**src/rtl/iob_wb_bridge.sv**
```systemverilog
// IOb-native slave to Wishbone B3 classic single-transfer master bridge.
// Define IOB_WB_TIMEOUT_EN to bound bus stalls with a TIMEOUT_W-bit counter.
module iob_wb_bridge #(
    parameter int ADDR_W    = 13,
    parameter int DATA_W    = 32,
    parameter int WB_ADDR_W = 10,
    parameter int TIMEOUT_W = 8
) (
    input  logic                 clk,
    input  logic                 rst,
    input  logic                 valid,
    input  logic [ADDR_W-1:0]    address,
    input  logic [DATA_W-1:0]    wdata,
    input  logic [DATA_W/8-1:0]  wstrb,
    output logic [DATA_W-1:0]    rdata,
    output logic                 ready,
    output logic                 error,
    output logic                 busy,
    output logic [WB_ADDR_W-1:0] wb_adr_o,
    output logic [DATA_W/8-1:0]  wb_sel_o,
    output logic                 wb_we_o,
    output logic [DATA_W-1:0]    wb_dat_o,
    input  logic [DATA_W-1:0]    wb_dat_i,
    output logic                 wb_cyc_o,
    output logic                 wb_stb_o,
    input  logic                 wb_ack_i,
    input  logic                 wb_err_i
);

    typedef enum logic [1:0] {IDLE, BUS, RESP} state_t;
    state_t state;
    logic   tmo;

    // Byte-offset and upper address bits have no Wishbone counterpart.
    logic unused_addr;
    assign unused_addr = ^{address[1:0], address[ADDR_W-1:WB_ADDR_W+2]};

`ifdef IOB_WB_TIMEOUT_EN
    localparam logic [TIMEOUT_W-1:0] TMO_LAST = {{(TIMEOUT_W-1){1'b1}}, 1'b0};
    logic [TIMEOUT_W-1:0] tmo_cnt;

    always_ff @(posedge clk) begin
        if (rst || state != BUS)
            tmo_cnt <= '0;
        else if (!wb_ack_i && !wb_err_i)
            tmo_cnt <= tmo_cnt + 1'b1;
    end

    // Fires on the stalled cycle whose increment would saturate the count.
    assign tmo = (state == BUS) && (tmo_cnt == TMO_LAST);
`else
    assign tmo = 1'b0;
`endif

    always_ff @(posedge clk) begin
        if (rst) begin
            state    <= IDLE;
            rdata    <= '0;
            ready    <= 1'b0;
            error    <= 1'b0;
            busy     <= 1'b0;
            wb_adr_o <= '0;
            wb_sel_o <= '0;
            wb_we_o  <= 1'b0;
            wb_dat_o <= '0;
            wb_cyc_o <= 1'b0;
            wb_stb_o <= 1'b0;
        end else begin
            case (state)
                IDLE: begin
                    if (valid) begin
                        wb_adr_o <= address[WB_ADDR_W+1:2];
                        wb_sel_o <= (|wstrb) ? wstrb : '1;
                        wb_we_o  <= |wstrb;
                        wb_dat_o <= wdata;
                        wb_cyc_o <= 1'b1;
                        wb_stb_o <= 1'b1;
                        busy     <= 1'b1;
                        state    <= BUS;
                    end
                end
                BUS: begin
                    if (wb_err_i || (tmo && !wb_ack_i)) begin
                        rdata    <= '0;
                        error    <= 1'b1;
                        ready    <= 1'b1;
                        wb_cyc_o <= 1'b0;
                        wb_stb_o <= 1'b0;
                        state    <= RESP;
                    end else if (wb_ack_i) begin
                        rdata    <= wb_we_o ? '0 : wb_dat_i;
                        error    <= 1'b0;
                        ready    <= 1'b1;
                        wb_cyc_o <= 1'b0;
                        wb_stb_o <= 1'b0;
                        state    <= RESP;
                    end
                end
                RESP: begin
                    ready <= 1'b0;
                    error <= 1'b0;
                    busy  <= 1'b0;
                    state <= IDLE;
                end
                default: state <= IDLE;
            endcase
        end
    end

endmodule

```
**config.mk**
```make
export PLATFORM = ihp-sg13g2
export DESIGN_NAME = iob_wb_bridge
export DESIGN_NICKNAME = d
export VERILOG_FILES = /design/src/rtl/iob_wb_bridge.sv
export SDC_FILE = /design/constraint.sdc
export NUM_CORES = 1
export LEC_CHECK = 0
export BUFFER_PORTS_ARGS = -buffer_cell sg13g2_buf_1
export CAP_MARGIN = 20
export CORE_MARGIN = 22
export CORE_UTILIZATION = 45
export CTS_BUF_LIST = sg13g2_buf_4
export DETAILED_ROUTE_END_ITERATION = 8
export PLACE_DENSITY = 0.81
export SETUP_SLACK_MARGIN = 0.2
export SLEW_MARGIN = 10
export SYNTH_ARGS = -nofsm -noshare
export SYNTH_HDL_FRONTEND = slang
export SYNTH_SLANG_ARGS = --single-unit
```
**constraint.sdc**
```tcl
create_clock -name clk -period 1.4 [get_ports clk]
set_clock_uncertainty 0.2 [all_clocks]
set_input_delay 0.35 -clock clk [delete_from_list [all_inputs] [get_ports clk]]
set_output_delay 0.35 -clock clk [all_outputs]
set_load 0.005 [all_outputs]
```
# After elaboration in Yosys (flattened, before gate mapping)
# Index checks and enable logic that the tools add are counted.
totals:
  register_bits: 85
  inputBits: 86
  output_inout_bits: 84
classes:
  eq_ne: 4
  n_mux: 18
  n_reduce_logical: 12
op_table:
  columns: ["op", "count"]
  rows:
  - ["2-to-1 mux 32 bit", 3]
  - ["AND reduction 2 bit", 5]
  - ["case mux 1 bit (2 select lines)", 4]
  - ["nonzero test 2 bit", 4]
  - ["2-to-1 mux 1 bit", 6]
  - ["2-to-1 mux 2 bit", 3]
  - ["2-to-1 mux 4 bit", 1]
  - ["case mux 2 bit (2 select lines)", 1]
  - ["OR reduction 4 bit", 1]
  - ["inequality test 3 bit (second input constant)", 1]
  - ["AND reduction 3 bit", 1]
  - ["equality test 2 x 1 -> 1 bit (second input constant)", 1]
  - ["equality test 2 bit (second input constant)", 1]
  - ["logical NOT 2 bit", 1]
  - ["inequality test 2 bit (second input constant)", 1]

# Longest topological paths before layout
# Gate-level depths: netlist of the first run.
depth:
  depth_word: 3
  mapped_depth: 6

# Worst setup path after synthesis of the first run
# No wires, ideal clock.
synth_path:
  kind: "in2reg"
  start: "input port rst"
  end: "register rdata[3]"
  t_arrival_ps: 926
  required_time_ps: 1083
  path_slack_ps: 158
  cell_stages: 6
  path_buffers: 3
  path_cell_list: "buf_2 -> or4_1 -> buf_4 -> buf_16 -> nor3_2 -> a21o_1"
synth_lines:
  columns: ["element", "line", "text"]
  rows:
  - ["from (decl)", "10", "input logic rst,"]
  - ["to (signal assigned)", "91", "rdata <= wb_we_o ? '0 : wb_dat_i;"]
  - ["to (decl)", "15", "output logic [DATA_W-1:0] rdata,"]

# Worst setup path in the final report of the first run
layout_path:
  start: "register wb_we_o"
  end: "register rdata[14]"
layout_via:
  elab_chain_len: 3
layout_rtl:
  columns: ["element", "line", "text"]
  rows:
  - ["from (decl)", "21", "output logic wb_we_o,"]
  - ["from (signal assigned)", "74", "wb_we_o <= |wstrb;"]
  - ["2-to-1 mux 32 bit", "91", null]
  - ["2-to-1 mux 32 bit", "90", "end else if (wb_ack_i) begin"]
  - ["2-to-1 mux 32 bit", "83", "if (wb_err_i || (tmo && !wb_ack_i)) begin"]
# No other way between the ends. The select of a mux whose other input is x is not followed.
# A chain may end at the register's enable or synchronous reset.

==> impl_metrics.toml, run 1 <==
[status]
outcome = "finished, violations left"
failed_checks = "fanout limit"

[sta]
rsz0062_at_grt = "yes"
relSlewSlack_pct = 92.8
final-setup-viol-count = 0
hold_violations = 0
fin_setup_tns_ns = 0
drv_fanout = 1
tightest_slew_ns = 0.180
timing.final.ws_setup_ns = 0.255
drv_slew = 0
post-route-period-util_pct = 81.8
fin_crit_ns = 1.15
whs_ns = 0.0321
clock.fmax_ghz = 0.873

[power_and_ir_drop]
intPower_mw = 4.08
switching_share_pct = 17.6
leakagePower_nw = 423
vdd_drop_max_mv = 19.0
p_clk_share_pct = 20.9
seq_power_share_pct = 69.8
power.density_nw_per_um2 = 510
combPwrFrac_pct = 9.4
power.switching_mw = 0.872

[global_routing]
gr-total-overflow = 0
grt_pass1_wl_um = 26100
antenna_found_initial = 0
grt_pass1_vias = 3735
grt_util_all_layers_pct = 8.14
grt_max_degree = 17

[clock_network]
clkTransAtPathRegs_ns = 0.05
cts_buffers = 17
cts_max_path_buffers = 2
root_buffer = "buf_4"
cts_tree = "built"
h-tree-depth = 4
cts_sinks = 85
clk_latency_ns = 0.29

[setup_path]
crit_chain = "or4_2 -> buf_8 -> buf_1 -> nor3_2 -> a21o_1"
critPathRequiredTime_ns = 1.37
slowest_delay_ns = 0.25
critPathBufInv = 2
crit_family = "simple AND/OR/NAND/NOR gates"
start_kind = "flip-flop"
critPathKind = "reg -> reg"
cp.arrival_ns = 1.12
cpMaxStageDelayCell = "or4_2"
path_max_fanout = 7
cp-end-kind = "flip-flop"

[final_layout]
drive_above_1_share_pct = 15.5
nets = 776
mostFrequentLayoutCells = "190 x buf_1, 85 x tiehi, 70 x dfrbpq_1"
fin_cells = 699
syn2layout_area_growth_pct = 34.7
antenna_cells = 0
multi_input_area_um2 = 2420
fillers = 842
ff_latch_area_um2 = 4190
final_common_cell = "buf_1"

[routing]
drtIter0Drc = 208
vias = 3601
wire_per_inst_um = 25.1
drc = 0
dr.pass1.iters = 4
antenna_left = 0
routed_wl_um = 17500
routed_via_density = 5.15

[flow_run]
cap_viol_max_count = 0

[die]
die_y_um = 171
core-area_um2 = 15700
nWellTaps = 0
io_pins = 170
die_x_um = 171
rows = 33
die-area_um2 = 29100
initial_core_util_pct = 45.8

[synth]
yosysUniqueCellTypes = 25
avgSynthCellArea_um2 = 18.8
synth_area_um2 = 7220
synth.area.top_cells = "dfrbpq_1 58%, nor3_2 6.8%, a21o_1 5.8%"
ys_warn_count = 1
yosys.area.top_type = "dfrbpq_1"
yosysSeqAreaShare_pct = 57.7
synth_cells = 385
yosys_register_bits = 85
synth_top_area_share_pct = 57.7

[place]
post-place-cells = 658
portBuffers = 166
post-place-ws_ns = -0.0104
gp_congestion = 0.601
dp_hpwl_um = 14400

[hold_path]
min_path_type = "in -> reg"
worst paths after layout:
check             startpoint      endpoint  cells past startpoint  slack [ns]
hold reg to reg     wb_stb_o      wb_stb_o                      2        0.11
setup / recovery     wb_we_o     rdata[14]                      5        0.25
setup reg to reg     wb_we_o     rdata[14]                      5        0.25
hold / removal     wdata[30]  wb_dat_o[30]                      3        0.03
power groups by stage:
stage               Combinational, mW  Sequential [mW]  Clock, mW
floorplan                       0.245             3.49          0
global placement                0.410             3.49          0
detailed placement              0.425             3.49          0
CTS                             0.430             3.45       1.07
global route                    0.520             3.46       1.17
finish                          0.465             3.46       1.03
logic make-up (layout without fill, tap and decap cells):
kind of cell / count (synthesis) / in the layout / share of synthesized area (%)
buf+inv: 75 / 305 / 8.82
compound gates: 127 / 127 / 18.0
simple gates: 96 / 96 / 15.1
mux: 1 / 1 / 0.251
flops: 85 / 85 / 57.7
other cells: 1 / 85 / 0.101
cells in the mapped netlist:
cell and number:
buf_16 3, nand2b_1 1, inv_1 38, a22oi_1 1, nor3_2 30, a21oi_2 1
dfrbpq_1 85, nor4_1 1, or2_1 1, a21oi_1 46, buf_8 1, nand3_1 42
buf_2 13, nor3_1 9, a21o_1 33, or4_1 2, mux2_1 1, tiehi 1
nor2_1 3, a221oi_1 4, nand2_1 2, buf_1 19, o21ai_1 42, buf_4 1
nor2b_1 5
layout make-up:
type | instances | share of cell area [%]
sequential | 85 | 43.1
multi-input combinational | 224 | 24.9
timing repair buffer | 239 | 20.4
tie | 85 | 6.34
clock buffer | 17 | 2.54
inverter | 38 | 2.15
clock inverter | 11 | 0.616
per-layer routing:
| layer | track usage (%) | share of wire, % | wire [um] | vias up |
|---|---|---|---|---|
| Metal5 | 0 | 0 | 0 | - |
| Metal1 | - | - | - | 1930 |
| Metal4 | 0 | 1.9 | 337 | 0 |
| Metal2 | 21.3 | 55 | 9660 | 1602 |
| Metal3 | 12.3 | 43 | 7530 | 69 |
timing repair:
item	CTS	global route
hold endpoints to repair	0	7
endpoints found under the setup margin	45	86
gates resized for setup	9	37
pin swaps	1	3
setup buffers	1	5
hold buffers	0	7
sequential cells by signal (all words and copies together) (netlist names):
| name | cells |
|---|---|
| ready | 1 |
| rdata | 32 |
| wb_stb_o | 1 |
| wb_we_o | 1 |
| wb_sel_o | 4 |
| busy | 1 |
| wb_dat_o | 32 |
| state | 2 |
| wb_adr_o | 10 |
| error | 1 |
worst register-to-register path, stage delays in order, from the launching register on:
cell and delay [ns]:
dfrbpq_2 0.21, or4_2 0.25, buf_8 0.10, buf_1 0.09
nor3_2 0.08, a21o_1 0.09
stage by stage:
| stage | util, % | power, mW | area [um2] |
|---|---|---|---|
| after floorplan | - | 3.73 | 7850 |
| after global placement | 57.9 | 3.90 | 9120 |
| after detailed placement | 57.9 | 3.92 | 9120 |
| after CTS | 60.0 | 4.95 | 9450 |
| after global routing | 61.8 | 5.15 | 9730 |
| final | 61.8 | 4.96 | 9730 |
Note: power is estimated with default switching activity, not from simulation.
==> run 2: changes to the inputs <==
--- a/config.mk
+++ b/config.mk
@@ -5,6 +5,7 @@
 export SDC_FILE = /design/constraint.sdc
 export NUM_CORES = 1
 export LEC_CHECK = 0
+export ABC_AREA = 1
 export BUFFER_PORTS_ARGS = -buffer_cell sg13g2_buf_1
 export CAP_MARGIN = 20
 export CORE_MARGIN = 22
==> constraint.sdc (replaced) <==
create_clock -name clk -period 1.1 [get_ports clk]
set_clock_uncertainty 0.2 [all_clocks]
set_input_delay 0.275 -clock clk [delete_from_list [all_inputs] [get_ports clk]]
set_output_delay 0.275 -clock clk [all_outputs]
set_load 0.005 [all_outputs]
==> run 2 against run 1 <==
The flow finishes with violations (hold timing, fanout limit, setup timing); maximum frequency decreased by 2.8%; critical path depth increased by 1; via count increased by 38%; flip-flop and latch count unchanged; sequential power increased by 29%; synthesized area decreased by 1.8%; critical endpoint is now wb_sel_o[0]; largest cell class is now non-clock buffers.
==> impl_metrics.toml, run 2 <==
[die]
io_pins = 170
die_y_um = 170
rows = 33
nWellTaps = 0
die_x_um = 170
initial_core_util_pct = 45.4
core-area_um2 = 15600
die-area_um2 = 28700

[power_and_ir_drop]
combPwrFrac_pct = 18.1
power.switching_mw = 1.44
seq_power_share_pct = 62.5
vdd_drop_max_mv = 9.83
p_clk_share_pct = 19.5
switching_share_pct = 20.3
power.density_nw_per_um2 = 544
intPower_mw = 5.67
leakagePower_nw = 304
p_total_mw = 7.12

[synth]
synth_area_um2 = 7090
yosysSeqAreaShare_pct = 58.7
yosys.area.top_type = "dfrbpq_1"
synth_top_flop_cell = "dfrbpq_1"
avgSynthCellArea_um2 = 15.5
ys_warn_count = 1
synth_top_area_share_pct = 58.7
yosys_register_bits = 85
yosysMostFrequentCell = "nand2_1"
netlist_top_cells_count = "161 x nand2_1, 85 x dfrbpq_1, 47 x a21oi_1, 40 x inv_1"
synth_cells = 458
yosysUniqueCellTypes = 16
synth.area.top_cells = "dfrbpq_1 59%, nand2_1 16%, a21oi_1 6.0%"

[final_layout]
fin_area_um2 = 13100
final_common_cell = "buf_1"
drive_above_1_share_pct = 41.8
multi_input_area_um2 = 3070
syn2layout_area_growth_pct = 84.5
ff_latch_area_um2 = 4260
biggestRegsByFlops = "rdata: 32 flops, wb_dat_o: 32 flops, wb_adr_o: 10 flops"
nets = 1000
fillers = 516
mostFrequentLayoutCells = "197 x buf_1, 115 x nand2_2, 85 x tiehi"
antenna_cells = 0

[setup_path]
critPathKind = "reg -> reg"
slowest_delay_ns = 0.21
cp-end-kind = "flip-flop"
cp.arrival_ns = 1.16
cpMaxStageDelayCell = "dfrbpq_2"
crit_family = "simple AND/OR/NAND/NOR gates"
critPathBufInv = 2
timing.rr.end = "wb_sel_o[0]"
critPathRequiredTime_ns = 1.08
path_depth = 6
crit_path_start = "state[0]"
path_max_fanout = 5
endpoint = "wb_sel_o[0]"
r2r_cells = 6
r2r_slack_ns = -0.08
crit_chain = "buf_2 -> nor3_2 -> buf_8 -> nand2_2 -> nor2_2 -> nor2_1"
r2r_start = "state[0]"
start_kind = "flip-flop"

[place]
gp_congestion = 0.581
portBuffers = 166
place_area_um2 = 9700
dp_hpwl_um = 14200

[status]
failed_checks = "hold timing, fanout limit, setup timing"
outcome = "finished, violations left"

[routing]
dr_wl_metal3_um = 9870
wl_metal4_um = 1970
vias = 4966
antenna_left = 0
drtIter0Drc = 390
wl_metal2_um = 14100
drc = 0
routed_via_density = 5.38
wire_per_inst_um = 28.1
routed_wl_um = 26000
dr.pass1.iters = 4

[flow_run]
cap_viol_max_count = 0

[global_routing]
grt_pass1_wl_um = 34000
grt_pass1_vias = 4659
gr-total-overflow = 0
grt_max_degree = 17
antenna_found_initial = 0
grt_util_all_layers_pct = 10.7

[sta]
drv_fanout = 1
post-route-period-util_pct = 107
clock.fmax_ghz = 0.849
relSlewSlack_pct = 92.7
whs_ns = -0.000619
timing.final.ws_setup_ns = -0.0778
drv_slew = 0
fin_crit_ns = 1.18
tightest_slew_ns = 0.183
final-setup-viol-count = 66
rsz0062_at_grt = "yes"
hold_violations = 2

[clock_network]
cts-hold-fix-buffers = 46
root_buffer = "buf_4"
cts_buffers = 17
clk_latency_ns = 0.29
h-tree-depth = 4
cts_max_path_buffers = 2
clkTransAtPathRegs_ns = 0.05
cts_tree = "built"
cts_sinks = 85

[hold_path]
min_path_type = "in -> reg"
-- run 2: cell count changes after synthesis, sizes merged, moves of 2 or more --
cell    previous run  this run
nand2              2       161
o21ai             42         2
a21o              33         0
nor2               3        16
nand3             42        33
nor3              39        33
a221oi             4         0
nor2b              5         1
nand2b             1         4
buf               37        35
inv               38        40
or4                2         0
-- run 2: worst min path at each step --
stage | start | end | slack (ns) | cells past startpoint
global route | wb_dat_i[25] | rdata[25] | -0.01 | 5
global placement | rdata[31] | rdata[31] | 0.07 | 2
floorplan | rdata[0] | rdata[0] | 0.07 | 2
detailed placement | rdata[31] | rdata[31] | 0.08 | 2
CTS | wb_dat_i[25] | rdata[25] | -0.01 | 5
finish | wb_dat_i[23] | rdata[23] | -0.0006 | 5
-- run 2: worst register-to-register path, delay by kind of cell, from the launching register on --
family	cells	stage delay [ns]
simple gates	4	0.43
flops	1	0.21
buf+inv	2	0.23
-- run 2: layout make-up --
| type | instances | share of cell area (%) |
|---|---|---|
| tie | 85 | 4.71 |
| sequential | 85 | 32.6 |
| clock inverter | 11 | 0.458 |
| clock buffer | 17 | 1.89 |
| timing repair buffer | 388 | 35.1 |
| inverter | 40 | 1.82 |
| multi-input combinational | 297 | 23.4 |
-- run 2: power by group through the flow --
stage / Combinational (mW) / Sequential, mW / Clock, mW
final: 1.29 / 4.45 / 1.39
after floorplan: 0.408 / 4.46 / 0
after global routing: 1.37 / 4.45 / 1.53
after detailed placement: 0.691 / 4.47 / 0
after global placement: 0.672 / 4.46 / 0
after CTS: 1.09 / 4.42 / 1.36
-- run 2: kinds of logic after synthesis --
logic type	synth area share (%)
AOI/OAI and AO/OA	6.27
buffers and inverters	7.57
DFF	58.7
other	0.102
and+or+nand+nor	27.3
-- run 2: routing by layer --
| metal | vias up | part of all wire [%] | track usage (%) |
|---|---|---|---|
| Metal1 | 2344 | - | - |
| Metal2 | 2352 | 54 | 29.6 |
| Metal3 | 268 | 38 | 14.6 |
| Metal4 | 2 | 7.6 | 0.285 |
| Metal5 | - | 0.035 | 0 |
-- run 2: repair_timing --
item,4_1_cts,5_1_grt
pin swaps,24,26
endpoints found under the hold margin,52,1
setup buffers,79,29
resized for setup,247,71
setup endpoints to repair,168,168
-- run 2: metrics by stage --
| step | setup TNS, ns | hold WS (ns) | worst slack (ns) | std cells | utilization (%) |
|---|---|---|---|---|---|
| after floorplan | -1.08 | 0.0722 | -0.0445 | 542 | - |
| after global placement | -9.11 | 0.0729 | -0.168 | 740 | 62.0 |
| after detailed placement | -12.10 | 0.0767 | -0.292 | 741 | 62.1 |
| after CTS | -0.450 | -0.0112 | -0.0304 | 894 | 79.6 |
| after global routing | -6.00 | -0.0149 | -0.129 | 923 | 83.7 |
| final | -1.41 | -0.000619 | -0.0778 | 923 | 83.7 |
==> run 3: changes to the inputs <==
--- a/config.mk
+++ b/config.mk
@@ -12,9 +12,10 @@
 export CORE_UTILIZATION = 45
 export CTS_BUF_LIST = sg13g2_buf_4
 export DETAILED_ROUTE_END_ITERATION = 8
-export PLACE_DENSITY = 0.81
+export PLACE_DENSITY = 0.75
 export SETUP_SLACK_MARGIN = 0.2
 export SLEW_MARGIN = 10
 export SYNTH_ARGS = -nofsm -noshare
 export SYNTH_HDL_FRONTEND = slang
 export SYNTH_SLANG_ARGS = --single-unit
+export TNS_END_PERCENT = 10
==> run 3 against run 2 <==
The run ends with fanout limit, setup timing unresolved; non-clock buffer count is 91 lower; combinational power is 8% higher; critical path depth stayed put; first-iteration DRC count is 16% lower; via count is 9.7% lower; cell count is 9.9% lower.
==> impl_metrics.toml, run 3 (synthesis results as in run 2) <==
[status]
outcome = "finished, violations left"
failed_checks = "fanout limit, setup timing"

[routing]
drtIter0Drc = 326
drc = 0
antenna_left = 0
wl_metal2_um = 13800
dr.pass1.iters = 5
vias = 4483
dr_wl_metal3_um = 9210
wl_metal4_um = 2090
wire_per_inst_um = 30.2
routed_wl_um = 25100
routed_via_density = 5.39

[setup_path]
cpMaxStageDelayCell = "dfrbpq_2"
r2r_slack_ns = -0.04
crit_chain = "nor3_2 -> buf_8 -> buf_16 -> buf_1 -> nand2_1 -> a21oi_2"
cp-end-kind = "flip-flop"
critPathBufInv = 3
timing.rr.end = "wb_dat_o[17]"
path_max_fanout = 7
slowest_delay_ns = 0.21
cp.arrival_ns = 1.11
critPathRequiredTime_ns = 1.07
critPathKind = "reg -> reg"
start_kind = "flip-flop"
crit_family = "buffers and inverters"
r2r_start = "state[0]"
r2r_cells = 6

[final_layout]
nets = 909
syn2layout_area_growth_pct = 84.1
antenna_cells = 0
fillers = 507
fin_cells = 832
final_common_cell = "buf_1"
mostFrequentLayoutCells = "109 x buf_1, 103 x nand2_2, 85 x tiehi"
biggestRegsByFlops = "rdata: 32 flops, wb_dat_o: 32 flops, wb_adr_o: 10 flops"
drive_above_1_share_pct = 46.9
final_util_pct = 83.5

[die]
nWellTaps = 0
die_y_um = 170
die-area_um2 = 28700
io_pins = 170
die_x_um = 170
core-area_um2 = 15600
rows = 33
initial_core_util_pct = 45.4

[sta]
clock.fmax_ghz = 0.880
drv_fanout = 1
fin_crit_ns = 1.14
tightest_slew_ns = 0.261
relSlewSlack_pct = 89.6
whs_ns = 0.0102
drv_slew = 0
timing.final.ws_setup_ns = -0.0361
final-setup-viol-count = 13
rsz0062_at_grt = "yes"
post-route-period-util_pct = 103
hold_violations = 0

[place]
dp_hpwl_um = 14700
post-place-cells = 749
gp_congestion = 0.569
portBuffers = 166

[hold_path]
hold-path-endpoint = "rdata[6]"
worstHoldPathCells = 5
hp-start = "wb_dat_i[6]"
min_path_type = "in -> reg"

[global_routing]
grt_pass1_wl_um = 32900
grt_util_all_layers_pct = 10.3
grt_max_degree = 17
grt_use_metal4_pct = 0.633
use_metal2_pct = 28.8
grt_pass1_vias = 4364
antenna_found_initial = 0
use_metal3_pct = 13.8
gr-total-overflow = 0
grt_busiest_layer = "Metal2"

[clock_network]
cts_max_path_buffers = 2
h-tree-depth = 4
cts_sinks = 85
cts-hold-fix-buffers = 46
clk_latency_ns = 0.29
root_buffer = "buf_4"
cts_buffers = 17
clkTransAtPathRegs_ns = 0.06
cts_tree = "built"

[power_and_ir_drop]
vdd_drop_max_mv = 14.3
leakagePower_nw = 320
p_total_mw = 7.25
power.density_nw_per_um2 = 555

[flow_run]
cap_viol_max_count = 0
-- run 3: cell types whose count changed in the layout (fill, tap and decap cells not counted), sizes merged --
cell and delta:
buf -91
-- run 3: metrics by stage --
step                      area, um2  TNS [ns]  setup slack, ns
after floorplan                7760     -1.03          -0.0446
after global placement         9560     -6.70           -0.140
after detailed placement       9560     -8.82           -0.197
after CTS                     12300   -0.0468          -0.0269
after global routing          13100     -1.24          -0.0648
final                         13100    -0.195          -0.0361
-- run 3: layer usage --
metal	vias to the layer above	part of all wire, %
Metal5	-	0.12
Metal3	233	37
Metal1	2169	-
Metal4	2	8.3
Metal2	2079	55
-- run 3: cell type report --
class,count,area (um2),area share [%]
clock buffers,17,247,1.89
clock inverters,11,59.9,0.459
inverters,40,225,1.72
multi-input cells,297,3050,23.4
flip-flops and latches,85,4290,32.9
tie cells,85,617,4.72
repair buffers,297,4570,35.0
-- run 3: how the worst max path moves through the flow --
stage	cells past startpoint	endpoint	slack, ns	from
2_1_floorplan	6	wb_stb_o	-0.04	wb_err_i
5_1_grt	6	wb_dat_o[28]	-0.06	state[0]
6_report	6	wb_dat_o[17]	-0.04	state[0]
4_1_cts	2	wb_we_o	-0.03	wb_we_o
3_5_place_dp	8	wb_dat_o[16]	-0.20	valid
3_3_place_gp	8	wb_dat_o[26]	-0.14	valid
-- run 3: worst min-delay path, delay by kind of cell --
| family | cells | cell delay, ns |
|---|---|---|
| AND/OR/NAND/NOR | 3 | 0.12 |
| buffers and inverters | 2 | 0.08 |
-- run 3: repair_timing --
| item | in CTS | in global routing |
|---|---|---|
| resized for setup | 294 | 118 |
| endpoints found under the hold margin | 52 | 5 |
| cloned | 0 | 0 |
| setup buffers | 4 | 5 |
| pin swaps | 58 | 61 |
| setup endpoints to repair | 168 | 168 |
-- run 3: where the power goes --
part           internal (mW)  switching (mW)  total, mW
Combinational          0.812           0.576       1.39
Sequential              4.39          0.0870       4.48
Clock                  0.596           0.789       1.38
Total                   5.80            1.45       7.25
